--- src/rtl/muldiv_pkg.sv ---
// Shared types for the multiply/divide unit: op encodings, FSM states, default widths.
package muldiv_pkg;

  localparam int WIDTH_DEF = 32;
  localparam int CNT_W_DEF = 6;

  typedef enum logic [2:0] {
    OP_MULT  = 3'b000,
    OP_MULTU = 3'b001,
    OP_DIV   = 3'b010,
    OP_DIVU  = 3'b011,
    OP_MTHI  = 3'b100,
    OP_MTLO  = 3'b101
  } muldiv_op_t;

  typedef enum logic [1:0] {
    IDLE = 2'd0,
    MUL  = 2'd1,
    DIV  = 2'd2,
    FIX  = 2'd3
  } md_state_t;

endpackage

--- src/rtl/muldiv_datapath.sv ---
// Operand magnitudes, shift-add multiply / restoring divide step, and sign fix-up of results.
// MULDIV_FAST_MUL_EN replaces the shift-add step with a one-shot combinational product.
module muldiv_datapath
  import muldiv_pkg::*;
#(
  parameter int WIDTH = WIDTH_DEF
) (
  input  logic             clk,
  input  logic             rst_n,
  input  logic             load,
  input  logic [1:0]       op,
  input  logic [WIDTH-1:0] src_a,
  input  logic [WIDTH-1:0] src_b,
  input  logic             step_mul,
  input  logic             step_div,
  output logic [WIDTH-1:0] res_hi,
  output logic [WIDTH-1:0] res_lo
);

  // acc_hi/acc_lo hold {product} for multiply and {remainder, quotient} for divide
  logic [WIDTH-1:0] acc_hi, acc_lo, mag;
  logic             is_div, dz, neg_q, neg_r;
  logic             sgn, div_op, zero_b;
  logic [WIDTH:0]   diff;
  logic [2*WIDTH-1:0] prod, nprod;

  function automatic logic [WIDTH-1:0] mag_of(input logic [WIDTH-1:0] x, input logic s);
    return (s && x[WIDTH-1]) ? -x : x;
  endfunction

  assign sgn    = ~op[0];
  assign div_op = op[1];
  assign zero_b = (src_b == '0);
  assign diff   = {acc_hi, acc_lo[WIDTH-1]} - {1'b0, mag};

`ifdef MULDIV_FAST_MUL_EN
  logic [2*WIDTH-1:0] fprod;
  assign fprod = {{WIDTH{1'b0}}, mag} * {{WIDTH{1'b0}}, acc_lo};
`else
  logic [WIDTH:0] sum;
  assign sum = {1'b0, acc_hi} + (acc_lo[0] ? {1'b0, mag} : '0);
`endif

  always_ff @(posedge clk) begin
    if (!rst_n) begin
      acc_hi <= '0;
      acc_lo <= '0;
      mag    <= '0;
      is_div <= 1'b0;
      dz     <= 1'b0;
      neg_q  <= 1'b0;
      neg_r  <= 1'b0;
    end else if (load) begin
      is_div <= div_op;
      dz     <= div_op & zero_b;
      neg_q  <= sgn & (src_a[WIDTH-1] ^ src_b[WIDTH-1]);
      neg_r  <= sgn & src_a[WIDTH-1];
      if (div_op && zero_b) begin
        // divide by zero bypasses the iteration: results are fixed here
        acc_hi <= src_a;
        acc_lo <= '1;
        mag    <= '0;
      end else if (div_op) begin
        acc_hi <= '0;
        acc_lo <= mag_of(src_a, sgn);
        mag    <= mag_of(src_b, sgn);
      end else begin
        acc_hi <= '0;
        acc_lo <= mag_of(src_b, sgn);
        mag    <= mag_of(src_a, sgn);
      end
    end else if (step_mul) begin
`ifdef MULDIV_FAST_MUL_EN
      {acc_hi, acc_lo} <= fprod;
`else
      acc_hi <= sum[WIDTH:1];
      acc_lo <= {sum[0], acc_lo[WIDTH-1:1]};
`endif
    end else if (step_div) begin
      if (!diff[WIDTH]) begin
        acc_hi <= diff[WIDTH-1:0];
        acc_lo <= {acc_lo[WIDTH-2:0], 1'b1};
      end else begin
        acc_hi <= {acc_hi[WIDTH-2:0], acc_lo[WIDTH-1]};
        acc_lo <= {acc_lo[WIDTH-2:0], 1'b0};
      end
    end
  end

  assign prod  = {acc_hi, acc_lo};
  assign nprod = -prod;

  always_comb begin
    res_hi = acc_hi;
    res_lo = acc_lo;
    if (dz) begin
      res_hi = acc_hi;
      res_lo = acc_lo;
    end else if (is_div) begin
      res_lo = neg_q ? -acc_lo : acc_lo;
      res_hi = neg_r ? -acc_hi : acc_hi;
    end else if (neg_q) begin
      {res_hi, res_lo} = nprod;
    end
  end

endmodule

--- src/rtl/muldiv_sequencer.sv ---
// EX-stage multiply/divide sequencer: FSM, iteration counter, HI/LO, stall and done.
// Optional build macro: MULDIV_FAST_MUL_EN (single-cycle multiply).
module muldiv_sequencer
  import muldiv_pkg::*;
#(
  parameter int WIDTH = WIDTH_DEF,
  parameter int CNT_W = CNT_W_DEF
) (
  input  logic             clk,
  input  logic             rst_n,
  input  logic             start,
  input  logic [2:0]       op,
  input  logic [WIDTH-1:0] src_a,
  input  logic [WIDTH-1:0] src_b,
  input  logic             mf_req,
  input  logic             flush,
  output logic             busy,
  output logic             stall,
  output logic             done,
  output logic [WIDTH-1:0] hi,
  output logic [WIDTH-1:0] lo
);

  md_state_t        state;
  logic [CNT_W-1:0] cnt;
  logic             accept, last;
  logic [WIDTH-1:0] res_hi, res_lo;

  assign accept = start & ~busy & ~flush;
  assign last   = (cnt == CNT_W'(WIDTH - 1));
  assign stall  = busy & (start | mf_req);

  muldiv_datapath #(.WIDTH(WIDTH)) u_dp (
    .clk      (clk),
    .rst_n    (rst_n),
    .load     (accept & ~op[2]),
    .op       (op[1:0]),
    .src_a    (src_a),
    .src_b    (src_b),
    .step_mul (state == MUL),
    .step_div (state == DIV),
    .res_hi   (res_hi),
    .res_lo   (res_lo)
  );

  always_ff @(posedge clk) begin
    if (!rst_n) begin
      state <= IDLE;
      busy  <= 1'b0;
      done  <= 1'b0;
      cnt   <= '0;
      hi    <= '0;
      lo    <= '0;
    end else begin
      done <= 1'b0;
      if (flush && state != IDLE) begin
        state <= IDLE;
        busy  <= 1'b0;
      end else begin
        case (state)
          IDLE: if (accept) begin
            cnt <= '0;
            case (muldiv_op_t'(op))
              OP_MULT, OP_MULTU: begin
                state <= MUL;
                busy  <= 1'b1;
              end
              OP_DIV, OP_DIVU: begin
                state <= (src_b == '0) ? FIX : DIV;
                busy  <= 1'b1;
              end
              OP_MTHI: hi <= src_a;
              OP_MTLO: lo <= src_a;
              default: ;
            endcase
          end
          MUL: begin
`ifdef MULDIV_FAST_MUL_EN
            state <= FIX;
`else
            cnt <= cnt + 1'b1;
            if (last) state <= FIX;
`endif
          end
          DIV: begin
            cnt <= cnt + 1'b1;
            if (last) state <= FIX;
          end
          FIX: begin
            hi    <= res_hi;
            lo    <= res_lo;
            done  <= 1'b1;
            busy  <= 1'b0;
            state <= IDLE;
          end
          default: state <= IDLE;
        endcase
      end
    end
  end

endmodule

--- config.mk ---
export PLATFORM = asap7
export DESIGN_NAME = muldiv_sequencer
export DESIGN_NICKNAME = d
export VERILOG_FILES = /design/src/rtl/muldiv_pkg.sv /design/src/rtl/muldiv_datapath.sv /design/src/rtl/muldiv_sequencer.sv
export SDC_FILE = /design/constraint.sdc
export NUM_CORES = 1
export LEC_CHECK = 0
export BUFFER_PORTS_ARGS = -buffer_cell BUFx2_ASAP7_75t_R
export CAP_MARGIN = 40
export CORE_ASPECT_RATIO = 1.4
export CORE_MARGIN = 1.2
export CORE_UTILIZATION = 55
export CORNER = TC
export DETAILED_ROUTE_END_ITERATION = 7
export GPL_ROUTABILITY_DRIVEN = 0
export HOLD_SLACK_MARGIN = 2.0
export PLACE_DENSITY = 0.79
export SLEW_MARGIN = 0
export SYNTH_ARGS = -nofsm -noshare
export SYNTH_HDL_FRONTEND = slang
export SYNTH_SLANG_ARGS = --single-unit
--- constraint.sdc ---
# times in ps, capacitances in fF
create_clock -name clk -period 925 [get_ports clk]
set_input_delay 46.25 -clock clk [delete_from_list [all_inputs] [get_ports clk]]
set_output_delay 46.25 -clock clk [all_outputs]
set_load 1 [all_outputs]
==> results of run 1 <==
==> cells in the mapped netlist, drive strengths merged <==
cell,instances,area [sq um]
AND3,108,9.448
AO21,276,24.14
FA,2,0.4082
OR3,86,7.523
DFFHQN,174,50.74
AOI21,43,5.016
OR4,30,3.062
NOR3,7,1.123
OA221,1,0.2333
AO33,1,0.1458
AO211,4,0.9331
AO22,19,2.493
INV,167,7.305
XNOR2,216,34.64
AOI211,25,4.374
OA211,130,15.16
OA31,5,1.094
AND2,149,13.03
NAND3,1,0.1604
AO221,63,9.185
AO32,11,1.283
NOR2,64,5.657
AND5,20,2.333
AO31,2,0.4666
XOR2,45,7.217
OAI22,14,2.041
OA21,136,13.88
OA222,5,0.8748
OR5,15,1.750
OAI21,37,4.316
OR2,69,6.036
NAND2,137,12.04
MAJ,44,5.774
AOI22,11,1.604
BUF,199,14.71
OA22,16,2.333
AND4,38,3.878
AOI221,11,2.245
AO222,5,0.8748
==> final cells by class <==
cell class / count / area, sq um
fillers: 2617 / 210.4
multi-input cells: 1846 / 206.8
flip-flops and latches: 174 / 50.77
repair buffers: 161 / 13.36
inverters: 167 / 7.319
clock buffers: 19 / 6.182
well taps: 196 / 5.715
clock inverters: 11 / 2.377
==> logic make-up after synthesis <==
logic type,share of synthesized area
xor gates and xnor gates,0.1497
buffers and inverters,0.07876
DFF,0.1815
adders and majority gates,0.02211
and+or+nand+nor,0.2363
AOI/OAI and AO/OA,0.3316
==> report_power, final <==
group          internal (mW)  total (mW)  switching [mW]
registers              0.306       0.438           0.132
clock network          0.153       0.267           0.114
logic                  0.745        1.41           0.669
==> metal layers <==
| metal | part of all wire | routed length, um | GRT usage |
|---|---|---|---|
| M2 | 0.28 | 2407 | 0.3169 |
| M6 | 0.0010 | 9 | 0 |
| M3 | 0.52 | 4483 | 0.3516 |
| M4 | 0.13 | 1139 | 0.03682 |
| M7 | 0.00023 | 2 | 0 |
| M5 | 0.072 | 623 | 0.07064 |
==> worst min-delay path by stage <==
| stage | startpoint | end | slack, ps | depth (start not counted) |
|---|---|---|---|---|
| CTS | flush | cnt[0] | 7 | 4 |
| global placement | cnt[4] | cnt[4] | 61 | 1 |
| finish | flush | cnt[0] | 6 | 4 |
| floorplan | lo[9] | lo[9] | 57 | 1 |
| detailed placement | lo[9] | lo[9] | 60 | 1 |
| global route | flush | cnt[0] | 4 | 4 |
==> tightest hold or removal path, cell delays in order <==
cell and delay [ps]:
BUFx2 13, BUFx2 20, OAI21x1 9, AND3x1 16
==> sequential cells by signal, summed over array words and instances, names as in the netlist, 2 cells and up <==
signal	flops
hi	32
lo	32
u_dp.acc_hi	32
u_dp.acc_lo	32
u_dp.mag	32
cnt	6
state	2
==> metrics.txt, run 1 <==
outcome=finished, final reports clean; most frequent cells in the layout=275 x AO21x1, 216 x XNOR2x2, 173 x DFFHQNx1; # hold bufs at CTS=1; slew margin rel.=0.2750; DRT iter0 DRCs=958; R2R setup slack=296 ps; # port buffers=138; Tcrit/Tclk final=0.6805; starting density of the core=0.5558; register area share after synthesis=0.1815; Tot Pwr=2.119 mW; vias in the first global route=20.74k; WP depth=11; number of routed nets with antenna violations=0; power per cell area=7244 nW/um^2; static leakage=273.5 nW; io pins=139; final hold violation count=0; die height=29.07 um; Seq cells post-synth=174; Syn Inst Count=2,386; Critical Path Slowest Stage Cell=DFFHQNx1; Worst EP arrival=693 ps; Worst path most repeated cell=OA211x2; post_cts resized=0; Worst Path Buf+Inv=1; Non-Filler Instances=2,574; Crit path max-delay family=compound AO/OA/AOI/OAI gates; RSZ-0062 raised after global routing=no; Setup crit start kind=flip-flop; Fin Setup TNS=0 ps; global route overflow=0; core area=503.0 sq um; root buffer cell=BUFx8; Via density=9.357; # setup viols final=0; Worst Setup SP=u_dp.acc_hi[8]; dpl cells=2,543; chip width=21.45 um; final worst slack=295.5 ps; first-pass GRT wire length=12.40 mm; largest net degree at the start of global routing=79; post-synth cell types=44; DRC=0; Routed WL per cell=3.366 um; Max Cap Viol=0; clk_skew=14.47 ps; syn_nets=2,460; Worst Path Max Fanout=20; Place WS=277.3 ps; Max VDD drop=3.732 mV; Die ar.=623.7 sq um; Worst Path Required=989 ps; n_diodes=0; final wirelength=8.665 mm; Final #Nets=2,441; Post-CTS Setup Bufs=0; R2R depth=11; commonest non-fill, non-tap cell in the layout=AO21x1; RR Endpoint=u_dp.acc_hi[1]; CTS tree=built; total vias in the final route=24.09k; Slowest Stage Delay on Critical Path=104 ps; Hold Worst Slack=5.650 ps; fin area=292.5 sq um; yosys warns=1; cell area after synthesis=279.5 sq um; Site Rows=98; Skew-Pair Late Insertion Delay=88 ps; critical setup path kind=reg -> reg; TritonCTS Sinks=174; clock slew at reported path FFs=17 ps; Hold Crit Class=in -> reg; FMAX=1589 MHz; total track usage=0.1603; minimum clock period=629.5 ps; critical path endpoint category=flip-flop; CP Cell Sequence=INVx1 -> AO22x1 -> OA211x2 -> OA211x2 -> AO211x2 -> AND3x1 -> OR3x1 -> NAND2x1 -> AO221x1 -> AO221x1 -> OA211x2; Slew @ Worst Pin=232.0 ps; final core utilization=0.5816; drt first pass iters=4; worst-case clock buffer depth=2; Critical R2R Launch=u_dp.acc_hi[8]; area grow syn2layout=4.642%; Post-DP Area=283.9 sq um; H-tree levels=4; CTS buffer count=17; share of cells above drive strength 1=0.4306; CP endpoint=u_dp.acc_hi[1]; mean post-synth cell area=0.1172 sq um; Final Max Slew Viols=0; DP HPWL=6.525 mm
No activity file was read; power rests on OpenSTA's default activity.
==> run 2: changes to the inputs <==
--- a/config.mk
+++ b/config.mk
@@ -14,7 +14,7 @@
 export DETAILED_ROUTE_END_ITERATION = 7
 export GPL_ROUTABILITY_DRIVEN = 0
 export HOLD_SLACK_MARGIN = 2.0
-export PLACE_DENSITY = 0.79
+export PLACE_DENSITY = 0.82
 export SLEW_MARGIN = 0
 export SYNTH_ARGS = -nofsm -noshare
 export SYNTH_HDL_FRONTEND = slang
==> constraint.sdc (replaced) <==
# times in ps, capacitances in fF
create_clock -name clk -period 510 [get_ports clk]
set_input_delay 25.5 -clock clk [delete_from_list [all_inputs] [get_ports clk]]
set_output_delay 25.5 -clock clk [all_outputs]
set_load 1 [all_outputs]
==> run 2 against run 1 <==
The run now ends with negative setup slack unresolved. Sequential share of layout area decreased by 0.85 points. Final cell count increased by 6.6%. Non-clock buffer count increased by 167. Via count increased by 5.3%. Largest power group unchanged. First-iteration DRC count decreased by 9.9%.
==> metrics.txt, run 2 (synthesis gave the netlist of run 1 again) <==
starting density of the core=0.5558 (unchanged); Hold Worst Slack=2.349 ps (was 5.650 ps); chip width=21.45 um (unchanged); Hold Crit Class=in -> reg (unchanged); first-pass GRT wire length=13.00 mm (was 12.40 mm); Tcrit/Tclk final=1.009 (was 0.6805); DRT iter0 DRCs=863 (was 958); Worst Path Required=586 ps (was 989 ps); DP HPWL=6.997 mm (was 6.525 mm); largest net degree at the start of global routing=74 (was 79); die height=29.07 um (unchanged); H-tree levels=4 (unchanged); fin area=307.6 sq um (was 292.5 sq um); Via density=9.246 (was 9.357); Final Max Slew Viols=0 (unchanged); Fin Setup TNS=-10.64 ps (was 0 ps); TritonCTS Sinks=174 (unchanged); worst-case clock buffer depth=2 (unchanged); total vias in the final route=25.36k (was 24.09k); RR Endpoint=u_dp.acc_hi[30] (was u_dp.acc_hi[1]); R2R depth=12 (was 11); CTS tree=built (unchanged); Worst EP arrival=590 ps (was 693 ps); top layer used by detailed routing=M7 (unchanged); io pins=139 (unchanged); final worst slack=-4.483 ps (was 295.5 ps); # setup viols final=4 (was 0); Die ar.=623.7 sq um (unchanged); n_diodes=0 (unchanged); power per cell area=13,130 nW/um^2 (was 7244 nW/um^2); most frequent cells in the layout=274 x AO21x1, 216 x XNOR2x2, 173 x DFFHQNx1 (was 275 x AO21x1, 216 x XNOR2x2, 173 x DFFHQNx1); Slowest Stage Delay on Critical Path=80 ps (was 104 ps); DRC=0 (unchanged); Worst Path Max Fanout=52 (was 20); slew margin rel.=0.2947 (was 0.2750); Max Cap Viol=0 (unchanged); CTS buffer count=17 (unchanged); commonest non-fill, non-tap cell in the layout=AO21x1 (unchanged); FMAX=1944 MHz (was 1589 MHz); RSZ-0062 raised after global routing=yes (was no); Worst Hold End=u_dp.acc_hi[17] (was cnt[0]); Critical R2R Launch=u_dp.acc_lo[0] (was u_dp.acc_hi[8]); clk_skew=10.68 ps (was 14.47 ps); vias in the first global route=22.20k (was 20.74k); minimum clock period=514.5 ps (was 629.5 ps); Post-DP Area=295.4 sq um (was 283.9 sq um); Slew @ Worst Pin=225.7 ps (was 232.0 ps); Tot Pwr=4.038 mW (was 2.119 mW); DR WL M3=4.510 mm (was 4.483 mm); Max VDD drop=4.696 mV (was 3.732 mV); Setup crit start kind=flip-flop (unchanged); outcome=finished, violations left (was finished, final reports clean); M2 Routed Length=2.348 mm (was 2.407 mm); # port buffers=138 (unchanged); failing checks=negative setup slack; Worst path most repeated cell=OA21x2 (was OA211x2); area grow syn2layout=10.03% (was 4.642%); R2R setup slack=-4 ps (was 296 ps); final wirelength=9.076 mm (was 8.665 mm); hold path cells=3 (was 4); final hold violation count=0 (unchanged); total track usage=0.1681 (was 0.1603); global route overflow=0 (unchanged); core area=503.0 sq um (unchanged); Worst Hold Launch=src_a[17] (was flush); CP Cell Sequence=BUFx10 -> OA21x2 -> OR4x1 -> AO31x2 -> OA211x2 -> AO31x2 -> OA22x2 -> OA21x2 -> OA211x2 -> XOR2x2 -> AOI211x1 -> OA21x2 (was INVx1 -> AO22x1 -> OA211x2 -> OA211x2 -> AO211x2 -> AND3x1 -> OR3x1 -> NAND2x1 -> AO221x1 -> AO221x1 -> OA211x2); drt first pass iters=4 (unchanged); clock slew at reported path FFs=16 ps (was 17 ps); Final #Nets=2,608 (was 2,441); Routed WL per cell=3.309 um (was 3.366 um); M4 Wirelength=1.300 mm (was 1.139 mm); Site Rows=98 (unchanged); static leakage=298.1 nW (was 273.5 nW); critical setup path kind=reg -> reg (unchanged); root buffer cell=BUFx8 (unchanged); critical path endpoint category=flip-flop (unchanged); share of cells above drive strength 1=0.4704 (was 0.4306); Skew-Pair Late Insertion Delay=87 ps (was 88 ps); Critical Path Slowest Stage Cell=DFFHQNx3 (was DFFHQNx1); number of routed nets with antenna violations=0 (unchanged)
[run 2: final cells by class]
class	instances	area, sq um
multi-input combinational	1846	206.9
fill	2512	195.4
sequential	174	50.77
timing repair buffer	328	27.40
inverter	167	7.319
tap	196	5.715
clock buffer	18	5.511
clock inverter	14	4.010
[run 2: worst max-delay path by stage]
stage / startpoint / endpoint / slack [ps]
after floorplan: u_dp.acc_lo[0] / u_dp.acc_hi[25] / -48
after global placement: src_b[4] / u_dp.acc_hi[13] / -3
after detailed placement: src_b[4] / u_dp.acc_hi[11] / -9
after CTS: u_dp.mag[0] / u_dp.acc_hi[17] / 0.3
after global routing: u_dp.acc_lo[0] / u_dp.acc_hi[29] / -8
final: u_dp.acc_lo[0] / u_dp.acc_hi[30] / -4
[run 2: through the flow]
step,util,cells,worst slack [ps]
after floorplan,-,2386,-48.43
after global placement,0.5869,2678,-2.591
after detailed placement,0.5873,2679,-8.998
after CTS,0.6099,2735,0.3167
after global routing,0.6116,2743,-7.949
final,0.6116,2743,-4.483
[run 2: per-layer routing]
layer | vias up | global-route usage
M1 | 8829 | -
M2 | 13212 | 0.3167
M3 | 2737 | 0.3566
M4 | 568 | 0.04378
M5 | 10 | 0.09934
M6 | 6 | 0
M7 | - | 0.004425
[run 2: worst max-delay path: cells and delay by family, from the launching register on]
kind	cells	cell delay [ps]
compound gates	9	271
xor+xnor	1	34
buf+inv	1	41
flops	1	80
simple gates	1	49
[run 2: repair_timing]
item / in CTS / in global routing
hold endpoints to repair: 19 / 1
gates resized for setup: 0 / 4
hold buffers: 19 / 1
setup buffers: 5 / 7
setup endpoints to repair: 2 / 25
pin swaps: 1 / 8
[run 2: where the power goes]
| part | switching [mW] | internal, mW |
|---|---|---|
| sequential | 0.102 | 0.552 |
| clock | 0.231 | 0.258 |
| combinational | 1.41 | 1.49 |
| total | 1.74 | 2.30 |
==> run 3: changes to the inputs <==
--- a/config.mk
+++ b/config.mk
@@ -19,3 +19,4 @@
 export SYNTH_ARGS = -nofsm -noshare
 export SYNTH_HDL_FRONTEND = slang
 export SYNTH_SLANG_ARGS = --single-unit
+export TNS_END_PERCENT = 30
==> run 3 against run 2 <==
The flow still finishes with violations (negative setup slack). Critical path depth unchanged. Global-route usage shrank 0.16 points. Largest power group unchanged. Largest cell class unchanged. Register-to-register slack got worse by 8 ps. Routed wire length is 0.36% lower. Worst setup slack got worse by 7.6 ps. Power is 1.0% lower. Critical path type unchanged. Sequential cell count unchanged.
==> metrics.txt, run 3 (synthesis gave the netlist of run 1 again) <==
CP Cell Sequence=BUFx16f -> OA21x2 -> OR4x1 -> AO31x2 -> OA211x2 -> AO31x2 -> OA22x2 -> OA21x2 -> OA211x2 -> XOR2x2 -> AOI211x1 -> OA21x2 (was BUFx10 -> OA21x2 -> OR4x1 -> AO31x2 -> OA211x2 -> AO31x2 -> OA22x2 -> OA21x2 -> OA211x2 -> XOR2x2 -> AOI211x1 -> OA21x2); Worst EP arrival=596 ps (was 590 ps); Setup crit start kind=flip-flop (unchanged); Slowest Stage Delay on Critical Path=78 ps (was 80 ps); Site Rows=98 (unchanged); Tcrit/Tclk final=1.024 (was 1.009); H-tree levels=4 (unchanged); largest net degree at the start of global routing=72 (was 74); DRC=0 (unchanged); Worst Path Required=584 ps (was 586 ps); CTS tree=built (unchanged); minimum clock period=522.0 ps (was 514.5 ps); power per cell area=13,070 nW/um^2 (was 13,130 nW/um^2); Post-CTS Setup Bufs=0 (was 5); chip width=21.45 um (unchanged); Max VDD drop=5.466 mV (was 4.696 mV); failing checks=negative setup slack (unchanged); drt first pass iters=6 (was 4); Final Max Slew Viols=0 (unchanged); final worst slack=-12.05 ps (was -4.483 ps); static leakage=295.6 nW (was 298.1 nW); starting density of the core=0.5558 (unchanged); outcome=finished, violations left (unchanged); DRT iter0 DRCs=800 (was 863); core area=503.0 sq um (unchanged); Via density=9.206 (was 9.246); Critical R2R Launch=u_dp.acc_lo[0] (unchanged); Slew @ Worst Pin=203.3 ps (was 225.7 ps); CTS buffer count=17 (unchanged); global route overflow=0 (unchanged); worst-case clock buffer depth=2 (unchanged); Routed WL per cell=3.319 um (was 3.309 um); RSZ-0062 raised after global routing=yes (unchanged); Skew-Pair Late Insertion Delay=83 ps (was 87 ps); critical path endpoint category=flip-flop (unchanged); clock slew at reported path FFs=21 ps (was 16 ps); most frequent cells in the layout=275 x AO21x1, 216 x XNOR2x2, 173 x DFFHQNx1 (was 274 x AO21x1, 216 x XNOR2x2, 173 x DFFHQNx1); Post-DP Area=295.1 sq um (was 295.4 sq um); vias in the first global route=22.26k (was 22.20k); Crit path max-delay family=compound AO/OA/AOI/OAI gates (unchanged); dpl cells=2,677 (was 2,679); Hold Crit Class=in -> reg (unchanged); slew margin rel.=0.3646 (was 0.2947); critical setup path kind=reg -> reg (unchanged); total track usage=0.1665 (was 0.1681); Die ar.=623.7 sq um (unchanged); R2R depth=12 (unchanged); # setup viols final=2 (was 4); n_diodes=0 (unchanged); final hold violation count=0 (unchanged); Critical Path Slowest Stage Cell=DFFHQNx3 (unchanged); clk_skew=8.182 ps (was 10.68 ps); Max Cap Viol=0 (unchanged); root buffer cell=BUFx8 (unchanged); final wirelength=9.043 mm (was 9.076 mm); DP HPWL=7.024 mm (was 6.997 mm); die height=29.07 um (unchanged); first-pass GRT wire length=12.91 mm (was 13.00 mm); RR Endpoint=u_dp.acc_hi[30] (unchanged); WP depth=12 (unchanged); FMAX=1916 MHz (was 1944 MHz); Worst Path Max Fanout=70 (was 52); Worst Hold Launch=src_a[25] (was src_a[17]); commonest non-fill, non-tap cell in the layout=AO21x1 (unchanged); share of cells above drive strength 1=0.4666 (was 0.4704); Tot Pwr=3.997 mW (was 4.038 mW); Place WS=-0.7673 ps (was -8.998 ps); fin area=305.9 sq um (was 307.6 sq um); Worst Path Buf+Inv=1 (unchanged); # port buffers=138 (unchanged); area grow syn2layout=9.435% (was 10.03%); Worst Hold End=hi[25] (was u_dp.acc_hi[17]); Worst path most repeated cell=OA21x2 (unchanged); Final #Nets=2,591 (was 2,608); total vias in the final route=25.09k (was 25.36k); Non-Filler Instances=2,725 (was 2,743); R2R setup slack=-12 ps (was -4 ps); TritonCTS Sinks=174 (unchanged); io pins=139 (unchanged); hold path cells=3 (unchanged); number of routed nets with antenna violations=0 (unchanged)
[run 3: changes by cell type in the layout (fill, tap and decap cells not counted), moves of 2 or more]
cell          change
BUFx2             -3
BUFx10            -2
CKINVDCx11        -2
CKINVDCx10        -3
BUFx3            -11
BUFx6f            -3
CKINVDCx5p33      +2
[run 3: what timing repair did]
action                                 in CTS  in global routing
setup endpoints to repair                   0                 21
resized for setup                           0                  8
hold buffers                               17                  0
endpoints found under the hold margin      20                  0
[run 3: power breakdown]
group | leakage (nW) | internal (mW) | switching, mW
Clock | 11.3 | 0.262 | 0.214
Combinational | 246 | 1.46 | 1.41
Sequential | 38.7 | 0.553 | 0.0922
Total | 296 | 2.28 | 1.72
[run 3: worst max path at each step]
stage,to,from,slack (ps)
after detailed placement,u_dp.acc_lo[28],src_b[3],-0.8
after floorplan,u_dp.acc_hi[25],u_dp.acc_lo[0],-49
after CTS,u_dp.acc_hi[17],u_dp.mag[0],5
after global placement,u_dp.acc_lo[28],src_b[3],4
final,u_dp.acc_hi[30],u_dp.acc_lo[0],-12
after global routing,u_dp.acc_hi[29],u_dp.acc_lo[0],-5
[run 3: cell type report]
cell class              instances  area (sq um)
fillers                      2452         197.0
clock inverters                13         3.441
multi-input cells            1846         207.0
flip-flops and latches        174         50.77
inverters                     167         7.334
clock buffers                  18         5.745
repair buffers                311         25.89
well taps                     196         5.715
[run 3: metal layers]
| metal | routed length (um) | vias to the layer above | global-route usage |
|---|---|---|---|
| M2 | 2319 | 12994 | 0.3121 |
| M4 | 1301 | 591 | 0.04571 |
| M5 | 907 | 8 | 0.09934 |
| M7 | 16 | - | 0.001327 |
| M3 | 4496 | 2697 | 0.3534 |
| M1 | - | 8793 | - |
| M6 | 1 | 4 | 0 |
[run 3: worst reg2reg max path, stage delays in order (launching register included)]
cell and delay [ps]:
DFFHQNx3 78, BUFx16f 37, OA21x2 82, OR4x1 49, AO31x2 26, OA211x2 34, AO31x2 23, OA22x2 32
OA21x2 35, OA211x2 36, XOR2x2 34, AOI211x1 20, OA21x2 30
[run 3: stage by stage]
stage               setup TNS, ps  utilization  hold slack (ps)
detailed placement        -0.7673       0.5867            59.20
global placement                0       0.5863            59.10
global route               -6.104       0.6082            3.702
CTS                             0       0.6075            2.679
finish                     -14.22       0.6082            3.324
floorplan                  -308.4            -            36.78
